### config.mk
export PLATFORM = asap7
export DESIGN_NAME = weighted_arbiter
export DESIGN_NICKNAME = d
export VERILOG_FILES = /design/src/rtl/arbiter_pkg.sv /design/src/rtl/rr_mask_select.sv /design/src/rtl/weighted_arbiter.sv
export SDC_FILE = /design/constraint.sdc
export NUM_CORES = 1
export LEC_CHECK = 0
export ABC_AREA = 1
export BUFFER_PORTS_ARGS = -buffer_cell BUFx2_ASAP7_75t_R
export CELL_PAD_IN_SITES_DETAIL_PLACEMENT = 1
export CELL_PAD_IN_SITES_GLOBAL_PLACEMENT = 1
export CORE_ASPECT_RATIO = 0.5
export CORE_MARGIN = 1.2
export CORE_UTILIZATION = 38
export CORNER = WC
export CTS_CLUSTER_DIAMETER = 25
export DETAILED_ROUTE_END_ITERATION = 7
export HOLD_SLACK_MARGIN = 5.0
export PLACE_DENSITY = 0.83
export SYNTH_ARGS = -nofsm -noshare
export SYNTH_HDL_FRONTEND = slang
export SYNTH_HIERARCHICAL = 1
export SYNTH_MINIMUM_KEEP_SIZE = 0
export SYNTH_SLANG_ARGS = --single-unit
### constraint.sdc
# times in ps, capacitances in fF
create_clock -name clk -period 735 [get_ports clk]
set_input_delay 73.5 -clock clk [delete_from_list [all_inputs] [get_ports clk]]
set_output_delay 73.5 -clock clk [all_outputs]
set_load 2 [all_outputs]
### src/rtl/arbiter_pkg.sv
// Shared constants and helpers for the weighted arbiter.
// Selects arbitration type / base priority and sizes the encoded index.
package arbiter_pkg;

  localparam string TYPE_RR  = "ROUND_ROBIN";
  localparam string TYPE_PRI = "PRIORITY";
  localparam string LSB_LOW  = "LOW";
  localparam string LSB_HIGH = "HIGH";

  typedef enum logic {
    IDLE = 1'b0,
    HOLD = 1'b1
  } arb_state_t;

  // Index width, never below one bit.
  function automatic int enc_w(input int n);
    return (n > 2) ? $clog2(n) : 1;
  endfunction

endpackage

### src/rtl/rr_mask_select.sv
// Rotating find-first: request & ~exclude, searched from start.
// Ports: request, exclude, start in; winner (one-hot), winner_idx, valid out.
module rr_mask_select
  import arbiter_pkg::*;
#(
  parameter int    PORTS        = 4,
  parameter string LSB_PRIORITY = "LOW",
  localparam int   IW           = enc_w(PORTS)
) (
  input  logic [PORTS-1:0] request,
  input  logic [PORTS-1:0] exclude,
  input  logic [IW-1:0]    start,
  output logic [PORTS-1:0] winner,
  output logic [IW-1:0]    winner_idx,
  output logic             valid
);

  localparam bit HI = (LSB_PRIORITY == "HIGH");

  logic [PORTS-1:0] elig;
  logic [PORTS-1:0] in_win;
  logic [PORTS-1:0] masked;
  logic [PORTS-1:0] pick;

  always_comb begin
    elig = request & ~exclude;
    for (int i = 0; i < PORTS; i++) begin
      in_win[i] = HI ? (i <= int'(start))
                     : (i >= int'(start));
    end
    masked = elig & in_win;
    // Nothing at or past start: wrap to the unmasked set.
    pick = (|masked) ? masked : elig;
    winner_idx = '0;
    if (HI) begin
      for (int i = 0; i < PORTS; i++)
        if (pick[i]) winner_idx = IW'(i);
    end else begin
      for (int i = PORTS - 1; i >= 0; i--)
        if (pick[i]) winner_idx = IW'(i);
    end
    valid  = |elig;
    winner = valid ? (PORTS'(1) << winner_idx) : '0;
  end

endmodule

### src/rtl/weighted_arbiter.sv
// Weighted round-robin / quota-limited priority arbiter, registered outputs.
// Ports: clk, rst_n, request, acknowledge, weight in; grant, grant_valid, grant_encoded, credit out.
module weighted_arbiter
  import arbiter_pkg::*;
#(
  parameter int    PORTS        = 4,
  parameter string TYPE         = "ROUND_ROBIN",
  parameter string LSB_PRIORITY = "LOW",
  parameter int    WEIGHT_W     = 4,
  localparam int   IW           = enc_w(PORTS)
) (
  input  logic                      clk,
  input  logic                      rst_n,
  input  logic [PORTS-1:0]          request,
  input  logic [PORTS-1:0]          acknowledge,
  input  logic [PORTS*WEIGHT_W-1:0] weight,
  output logic [PORTS-1:0]          grant,
  output logic                      grant_valid,
  output logic [IW-1:0]             grant_encoded,
  output logic [WEIGHT_W-1:0]       credit
);

  localparam bit HI  = (LSB_PRIORITY == "HIGH");
  localparam bit PRI = (TYPE == "PRIORITY");
  localparam logic [IW-1:0] LAST = IW'(PORTS - 1);
  localparam logic [IW-1:0] BASE = HI ? LAST : '0;

  arb_state_t state;
  logic [IW-1:0] ptr;

  logic [WEIGHT_W-1:0] w_arr [PORTS];
  logic                hold;
  logic                req_h;
  logic                ack_ev;
  logic                exhaust;
  logic                rel;
  logic [IW-1:0]       nxt_h;
  logic [IW-1:0]       start;
  logic [PORTS-1:0]    excl;
  logic [WEIGHT_W-1:0] load_w;
  logic [WEIGHT_W-1:0] hold_w;

  logic [PORTS-1:0]    sel_oh;
  logic [IW-1:0]       sel_idx;
  logic                sel_v;

  always_comb begin
    for (int i = 0; i < PORTS; i++)
      w_arr[i] = weight[i*WEIGHT_W +: WEIGHT_W];
    hold    = (state == HOLD);
    req_h   = request[grant_encoded];
    ack_ev  = hold & acknowledge[grant_encoded] & req_h;
    exhaust = ack_ev & (credit == WEIGHT_W'(1));
    // A dropped request wins over a coincident ack.
    rel     = hold & (~req_h | exhaust);
    if (HI)
      nxt_h = (grant_encoded == '0) ? LAST : grant_encoded - 1'b1;
    else
      nxt_h = (grant_encoded == LAST) ? '0 : grant_encoded + 1'b1;
    // Rotation resumes just past the holder being released.
    start   = PRI ? BASE : (rel ? nxt_h : ptr);
    // Holder sits out one round only when its quota ran out.
    excl    = exhaust ? grant : '0;
    load_w  = w_arr[sel_idx];
    if (load_w == '0) load_w = WEIGHT_W'(1);
    hold_w  = w_arr[grant_encoded];
    if (hold_w == '0) hold_w = WEIGHT_W'(1);
  end

  rr_mask_select #(
    .PORTS        (PORTS),
    .LSB_PRIORITY (LSB_PRIORITY)
  ) u_sel (
    .request    (request),
    .exclude    (excl),
    .start      (start),
    .winner     (sel_oh),
    .winner_idx (sel_idx),
    .valid      (sel_v)
  );

  always_ff @(posedge clk) begin
    if (!rst_n) begin
      state         <= IDLE;
      grant         <= '0;
      grant_valid   <= 1'b0;
      grant_encoded <= '0;
      credit        <= '0;
      ptr           <= BASE;
    end else if (!hold || rel) begin
      if (rel) ptr <= nxt_h;
      if (sel_v) begin
        state         <= HOLD;
        grant         <= sel_oh;
        grant_valid   <= 1'b1;
        grant_encoded <= sel_idx;
        credit        <= load_w;
      end else if (exhaust) begin
        // Sole requester: re-grant with a fresh quota.
        credit <= hold_w;
      end else begin
        state         <= IDLE;
        grant         <= '0;
        grant_valid   <= 1'b0;
        grant_encoded <= '0;
        credit        <= '0;
      end
    end else if (ack_ev) begin
      credit <= credit - 1'b1;
    end
  end

endmodule
==> results of run 1 <==
## area by class of cell
cell class	count	share of cell area, %
sequential	13	13.1
multi-input combinational	150	56.5
tap	38	3.84
inverter	38	6.47
timing repair buffer	71	18.7
clock buffer	4	1.31
## cell usage after synthesis, types with 3 or more instances
cell type / number
INVx1: 33
NAND2x1: 28
AOI21x1: 27
NOR2x1: 22
OAI21x1: 22
DFFHQNx1: 13
AO21x1: 8
OA21x2: 8
AND2x2: 5
AND3x1: 4
NOR3x1: 4
OR2x2: 4
XOR2x2: 4
INVx2: 3
NAND2x2: 3
## tightest hold or removal path: stages
cell      delay, ps
BUFx2            30
OAI21x1          13
AOI211x1         13
## cell families after synthesis
| group | count (synthesis) | share of synthesized area (%) |
|---|---|---|
| flip-flops | 13 | 16.9 |
| AND/OR/NAND/NOR | 75 | 32.4 |
| XOR/XNOR | 4 | 2.86 |
| AO/OA/AOI/OAI | 71 | 36.6 |
| buffers and inverters | 43 | 11.2 |
## registers in the layout, indices dropped and copies added (netlist names)
register,flops
ptr,2
grant,4
grant_encoded,2
credit,4
hold,1
## cell usage in the layout, fill, tap and decap left out
cell type,instances
BUFx2,65
INVx1,30
AOI21x1,27
NAND2x1,26
OAI21x1,22
NOR2x1,21
DFFHQNx1,13
OA21x2,8
AO21x1,8
NAND2x2,5
AND2x2,5
INVx2,5
BUFx3,5
XOR2x2,4
OR2x2,4
NOR3x1,4
AND3x1,4
NOR2x2,3
BUFx4,3
AO22x1,2
AOI211x1,2
BUFx6f,2
INVx5,1
INVx3,1
INVx4,1
OAI22x1,1
NAND3x1,1
AND2x4,1
AO31x2,1
OR3x1,1
## metal layers
metal	track usage (%)	wire length, um
M2	13.7	208
M5	1.97	27
M7	0	0
M4	1.58	29
M3	13.2	251
M6	0	0
## path summary, 6_finish.rpt
kind,startpoint,to
max,grant_encoded[1],credit[0]
min,rst_n,grant[1]
max reg2reg,grant_encoded[1],credit[0]
min reg2reg,ptr[1],ptr[1]
## report_power, final
part | internal (mW) | switching [mW]
logic | 0.0296 | 0.0365
clock network | 0.00678 | 0.00613
registers | 0.0210 | 0.00187
## timing repair
action,in CTS,in global routing
setup buffers,4,6
hold buffers,0,0
pin swaps,3,11
gates resized for setup,2,6
gates cloned,0,0
endpoints found under the setup margin,3,4
==> metrics.cfg, run 1 <==
[outcome]
outcome=finished clean

[sta]
fin_worst_skew_ps=3.39
final.period_utilization_pct=99.0
finalSetupViolCount=0
max_freq_mhz=1370
hold-worst-slack_ps=35.5
final_max_slew_viol_count=0
min_period_ps=728
setup_ws_ps=7.35
hold_viol_final=0
max_slew_margin_pct=46.1
finalSetupTns_ps=0
rsz0062_at_grt=yes
tightest_slew_ps=172

[power]
ir_drop_mv=1.34
leakage_nw=331
power_uw=102
p_per_area_nw_per_um2=3540

[critical_path]
reg2reg_depth=20
crit_fanout=6
path_buf_inv=2
cp.arrival_ps=795
worstPathRequired_ps=802
ff2ff_setup_slack_ps=7
critical_path.max_stage_delay_ps=116
path_delay_family=simple AND/OR/NAND/NOR gates
cp.depth=20
path_cells=INVx2 > OAI21x1 > NOR2x1 > OAI21x1 > AND2x2 > NOR2x2 > OR2x2 > NAND2x2 > NAND2x1 > NAND3x1 > AOI21x1 > OR2x2 > AOI21x1 > BUFx6f > OAI21x1 > AO21x1 > NAND2x1 > NOR3x1 > OAI21x1 > AOI21x1
path_class=flop to flop
end_kind=flop
crit_path_frequent_cell=OAI21x1
start_kind=flop
cp_slowest_cell=DFFHQNx1

[synth]
synth_cell_types=28
yosys_warnings=33
yosysSeqAreaShare_pct=16.9
synth_flop_cell=DFFHQNx1
yosysTopAreaCell=DFFHQNx1
async_flop_share_pct=0
syn_area_per_cell_um2=0.109
syn_inst=206
netlist.area_leader.share_pct=16.9
synth_fp_nets=232
ys_ff_latch=13
syn_area_um2=22.4
synthTopCellsByArea=DFFHQNx1 17%, AOI21x1 14%, OAI21x1 11%, NAND2x1 11%, NOR2x1 8.6%

[floorplan]
ios=37
initial_core_util_pct=40.5
die_area_um2=104
core-area_um2=55.4
fp.dieW_um=13.3
rows=19
die_h_um=7.83

[cells_and_area]
final_area_um2=28.9
final_cells=314
diodes=0
final_layout_size_suffix_gt1_share_pct=41.3
area.sequential_um2=3.79
syn_to_final_growth_pct=28.6
multiInputGateArea_um2=16.3
final_util_pct=52.1
nFillCells=428
nNetsFinal=303

[routing]
antenna_left=0
routed_wl_um=517
wire_per_inst_um=1.65
vias=1870
drc=0
viasPerCell=5.96
drtPass1Iterations=3
drt_iter0_drc=34

[placement]
portBuffers=36
dpl_cell_area_um2=27.5
dpl.hpwl_um=441
place_inst=300
pre_cts_slack_ps=-13.1
place_congestion=0.526

[clock_network]
clock_latency_ps=72
cts_num_sinks=13
cts_root_buffer=BUFx4
cts_buffer_depth=2
numCtsBuffers=3
cts-htree-levels=1
clkTransAtPathRegs_ps=29
cts_tree=done

[worst_hold_path]
hold_depth=3
worstHoldPathType=primary input to flop

[global_routing]
grt_pass1_wl_um=860
grt_max_degree=11
grt_pass1_vias=1939
gr-total-overflow=0
grt_usage_pct=6.32

[job]
maxCapViolCount=0

Note: power is estimated with default switching activity, not from simulation.
==> run 2, diff against run 1 <==
--- a/config.mk
+++ b/config.mk
@@ -10,13 +10,14 @@
 export CELL_PAD_IN_SITES_DETAIL_PLACEMENT = 1
 export CELL_PAD_IN_SITES_GLOBAL_PLACEMENT = 1
 export CORE_ASPECT_RATIO = 0.5
-export CORE_MARGIN = 1.2
+export CORE_MARGIN = 1.5
 export CORE_UTILIZATION = 38
 export CORNER = WC
 export CTS_CLUSTER_DIAMETER = 25
 export DETAILED_ROUTE_END_ITERATION = 7
 export HOLD_SLACK_MARGIN = 5.0
 export PLACE_DENSITY = 0.83
+export RECOVER_POWER = 100
 export SYNTH_ARGS = -nofsm -noshare
 export SYNTH_HDL_FRONTEND = slang
 export SYNTH_HIERARCHICAL = 1
==> run 2 against run 1 <==
  * Setup slack improved by 19 ps
  * Count of clock-buffer cells in the layout unchanged
  * Global-route usage decreased by 0.58 points
  * Critical path depth stayed put
  * Clock power decreased by 3%
  * First-iteration DRC count is 26% lower
  * Critical path type unchanged
  * Critical endpoint unchanged
  * Largest cell class unchanged
  * Largest power group unchanged
==> metrics.cfg, run 2 (same netlist as run 1, synthesis figures left out) <==
[outcome]
outcome=finished clean

[routing]
antenna_left=0
routed_wl_um=538
vias=1862
wire_per_inst_um=1.79
drtPass1Iterations=3
viasPerCell=6.19
drt_iter0_drc=25
drc=0

[power]
p_clk_share_pct=12.8
power_frac_comb_pct=63.7
power_uw=97.8
ir_drop_mv=1.33
leakage_nw=309
cellInternalPower_uw=54.0
power_frac_seq_pct=23.4
p_per_area_nw_per_um2=3530
power.switching_uw=43.5
p_sw_share_pct=44.5

[cells_and_area]
layout_commonest_cell=BUFx2
syn_to_final_growth_pct=23.5
nNetsFinal=290
final_util_pct=49.8
final_area_um2=27.7
final_layout_size_suffix_gt1_share_pct=38.0
final_cell_mix=56 x BUFx2, 31 x INVx1, 27 x AOI21x1, 26 x NAND2x1, 22 x OAI21x1
final_cells=301
reg.largest.list=credit x4, grant x4
diodes=0

[sta]
final.period_utilization_pct=96.4
hold_viol_final=0
finalSetupViolCount=0
rsz0062_at_grt=yes
fin_worst_skew_ps=2.92
final_max_slew_viol_count=0
hold-worst-slack_ps=35.7
min_period_ps=709
tightest_slew_ps=171
setup_ws_ps=26.2
max_freq_mhz=1410
max_slew_margin_pct=46.7
finalSetupTns_ps=0

[critical_path]
worstPathRequired_ps=804
start_kind=flop
crit_fanout=5
end_kind=flop
cp.arrival_ps=778
path_class=flop to flop

[placement]
place_congestion=0.487
pre_cts_slack_ps=12.5
dpl_cell_area_um2=27.0
place_inst=295
dpl.hpwl_um=455
portBuffers=36

[global_routing]
grt_usage_pct=5.74
grt_pass1_wl_um=870
grt_pass1_vias=1907
grt_max_degree=11
gr-total-overflow=0

[floorplan]
die_area_um2=117
ios=37
die_h_um=8.43
rows=19
initial_core_util_pct=40.3
core-area_um2=55.7
fp.dieW_um=13.9

[clock_network]
cts-htree-levels=1
clock_latency_ps=71
clkTransAtPathRegs_ps=28
cts_root_buffer=BUFx4
cts_buffer_depth=2
numCtsBuffers=3
cts_hold_buf=0
cts_tree=done
cts_num_sinks=13

[worst_hold_path]
worstHoldPathType=primary input to flop

[job]
maxCapViolCount=0

## run 2: cell types whose count changed in the layout (fill, tap and decap cells not counted)
| cell | previous run | this run |
|---|---|---|
| BUFx2 | 65 | 56 |
| BUFx3 | 5 | 3 |
| BUFx6f | 2 | 0 |
| INVx1 | 30 | 31 |
| INVx2 | 5 | 4 |
## run 2: routing by layer
metal,up-vias,global-route usage (%),wire [um]
M3,59,12.6,259
M7,-,0,0
M5,0,1.91,36
M6,0,0,0
M4,27,1.54,23
M1,775,-,-
M2,1001,11.7,219
## run 2: layout make-up
class | count | area, um2
clock buffer | 4 | 0.379
fill | 435 | 28.0
inverter | 38 | 1.85
multi-input combinational | 150 | 16.3
sequential | 13 | 3.79
tap | 38 | 1.11
timing repair buffer | 58 | 4.27
## run 2: final timing paths
path                                        from         to  slack (ps)  depth (start not counted)
worst min register to register            ptr[0]     ptr[0]         101                          2
worst max-delay path            grant_encoded[1]  credit[0]          26                         20
worst max register to register  grant_encoded[1]  credit[0]          26                         20
worst min-delay path                       rst_n   grant[1]          36                          3
## run 2: critical path: stages, from the launching register on
cell      delay, ps
DFFHQNx1        113
INVx2            27
OAI21x1          17
NOR2x1           28
OAI21x1          24
AND2x2           38
NOR2x2           22
OR2x2            47
NAND2x2          25
NAND2x1          19
NAND3x1          39
AOI21x1          26
OR2x2            44
AOI21x1          42
BUFx3            47
OAI21x1          15
AO21x1           36
NAND2x1          28
NOR3x1           26
OAI21x1          24
AOI21x1          18
## run 2: timing repair
action                                  CTS  global route
setup buffers                             0             2
gates resized for setup                   0             4
endpoints found under the setup margin    0             2
## run 2: power by group through the flow
stage	sequential (mW)	combinational (mW)	clock [mW]
floorplan	0.0237	0.0499	0
global placement	0.0234	0.0604	0
detailed placement	0.0235	0.0613	0
CTS	0.0229	0.0617	0.0128
global route	0.0231	0.0653	0.0134
finish	0.0229	0.0623	0.0125
==> run 3, diff against run 2 <==
--- a/config.mk
+++ b/config.mk
@@ -11,12 +11,12 @@
 export CELL_PAD_IN_SITES_GLOBAL_PLACEMENT = 1
 export CORE_ASPECT_RATIO = 0.5
 export CORE_MARGIN = 1.5
-export CORE_UTILIZATION = 38
+export CORE_UTILIZATION = 35
 export CORNER = WC
 export CTS_CLUSTER_DIAMETER = 25
 export DETAILED_ROUTE_END_ITERATION = 7
 export HOLD_SLACK_MARGIN = 5.0
-export PLACE_DENSITY = 0.83
+export PLACE_DENSITY = 0.78
 export RECOVER_POWER = 100
 export SYNTH_ARGS = -nofsm -noshare
 export SYNTH_HDL_FRONTEND = slang
==> run 3 against run 2 <==
  * Sequential share of layout area is 0.13 points lower
  * Die area is 6.1% higher
  * Via count is 0.27% lower
  * Critical path type unchanged
  * Critical path depth stayed put
  * Setup slack worse by 1.9 ps
  * Clock power hardly changed
  * First-iteration DRC count is 8.0% higher
  * Clock skew is 0.45 ps lower
  * Total power is 0.62% higher
==> metrics.cfg, run 3 (same netlist as run 1, synthesis figures left out) <==
[cells_and_area]
nNetsFinal=292
syn_to_final_growth_pct=24.7
final_cell_mix=57 x BUFx2, 32 x INVx1, 27 x AOI21x1, 26 x NAND2x1, 22 x OAI21x1
layout_commonest_cell=BUFx2
nFillCells=470
diodes=0
final_layout_size_suffix_gt1_share_pct=38.1
area.sequential_um2=3.79
reg.largest.list=credit x4, grant x4
multiInputGateArea_um2=16.3
final_area_um2=28.0

[sta]
max_freq_mhz=1410
hold_viol_final=0
tightest_slew_ps=177
hold-worst-slack_ps=35.4
max_slew_margin_pct=44.8
final.period_utilization_pct=96.7
setup_ws_ps=24.3
fin_worst_skew_ps=2.47
finalSetupViolCount=0
min_period_ps=711
final_max_slew_viol_count=0

[critical_path]
cp_slowest_cell=DFFHQNx1
path_cells=BUFx6f > OAI21x1 > NOR2x1 > OAI21x1 > AND2x2 > NOR2x2 > OR2x2 > NAND2x2 > NAND2x1 > NAND3x1 > AND2x2 > INVx1 > AOI21x1 > BUFx3 > OAI21x1 > AO21x1 > NAND2x1 > NOR3x1 > OAI21x1 > AOI21x1
path_buf_inv=3
crit_path_frequent_cell=OAI21x1
crit_fanout=5
path_class=flop to flop
cp.arrival_ps=781
end_kind=flop
worstPathRequired_ps=805
critical_path.max_stage_delay_ps=92
path_delay_family=simple AND/OR/NAND/NOR gates
start_kind=flop

[placement]
pre_cts_slack_ps=-1.01
dpl.hpwl_um=453
dpl_cell_area_um2=26.8
portBuffers=36
place_congestion=0.514

[clock_network]
cts_buffer_depth=2
cts_root_buffer=BUFx4
numCtsBuffers=3
cts_hold_buf=0
cts_tree=done
clock_latency_ps=71
cts_num_sinks=13
clkTransAtPathRegs_ps=28
cts-htree-levels=1

[power]
power.switching_uw=43.4
power_frac_seq_pct=23.2
leakage_nw=313
p_clk_share_pct=12.9
p_per_area_nw_per_um2=3520
ir_drop_mv=1.24
p_sw_share_pct=44.1
power_frac_comb_pct=63.9
cellInternalPower_uw=54.7

[global_routing]
grt_pass1_wl_um=847
grt_pass1_vias=1867
grt_usage_pct=5.16
grt_max_degree=11
gr-total-overflow=0

[routing]
drt_iter0_drc=27
drtPass1Iterations=4
routed_wl_um=523
viasPerCell=6.09
drc=0
antenna_left=0
vias=1857
wire_per_inst_um=1.71

[floorplan]
rows=20
core-area_um2=60.9
fp.dieW_um=14.3
die_h_um=8.66
initial_core_util_pct=36.8
die_area_um2=124
ios=37

[outcome]
outcome=finished clean

[job]
maxCapViolCount=0

[worst_hold_path]
worstHoldPathType=primary input to flop

==> run 3: final cells by class <==
| cell class | count | share of cell area, % |
|---|---|---|
| clock buffers | 4 | 1.35 |
| flip-flops and latches | 13 | 13.5 |
| well taps | 40 | 4.17 |
| multi-input cells | 150 | 58.3 |
| repair buffers | 60 | 16.1 |
| inverters | 38 | 6.57 |
==> run 3: power by group through the flow <==
| stage | logic [mW] | registers [mW] | clock network, mW |
|---|---|---|---|
| 2_1_floorplan | 0.0499 | 0.0237 | 0 |
| 3_3_place_gp | 0.0598 | 0.0233 | 0 |
| 3_5_place_dp | 0.0606 | 0.0234 | 0 |
| 4_1_cts | 0.0610 | 0.0227 | 0.0129 |
| 5_1_grt | 0.0662 | 0.0230 | 0.0136 |
| 6_report | 0.0628 | 0.0228 | 0.0127 |
==> run 3: path summary, 6_finish.rpt <==
check,startpoint,to,slack (ps),depth (start not counted)
worst max-delay path,grant_encoded[0],credit[0],24,20
worst min-delay path,rst_n,grant[2],35,3
worst max register to register,grant_encoded[0],credit[0],24,20
worst min register to register,ptr[0],ptr[0],101,2
==> run 3: routing by layer <==
| metal | part of all wire [%] | track usage [%] | wire, um |
|---|---|---|---|
| M7 | 0 | 0 | 0 |
| M2 | 40 | 10.5 | 211 |
| M5 | 5.0 | 1.84 | 26 |
| M3 | 50 | 11.2 | 262 |
| M6 | 0 | 0 | 0 |
| M4 | 4.2 | 1.45 | 22 |
==> run 3: stage by stage <==
stage	util [%]	cells	setup TNS [ps]	total power [mW]
2_1_floorplan	-	206	0	0.0736
3_3_place_gp	44.0	292	0	0.0832
3_5_place_dp	44.0	292	-1.01	0.0840
4_1_cts	44.7	297	0	0.0966
5_1_grt	45.9	305	-5.21	0.103
6_report	45.9	305	0	0.0984
==> run 3: what timing repair did <==
action	in CTS	in global routing
pin swaps	0	11
setup buffers	1	7
cloned	0	1
gates resized for setup	0	5
setup endpoints to repair	1	4
==> run 3: worst min-delay path, delay by kind of cell <==
family                 cells  cell delay [ps]
AOI/OAI and AO/OA          2               25
buffers and inverters      1               30
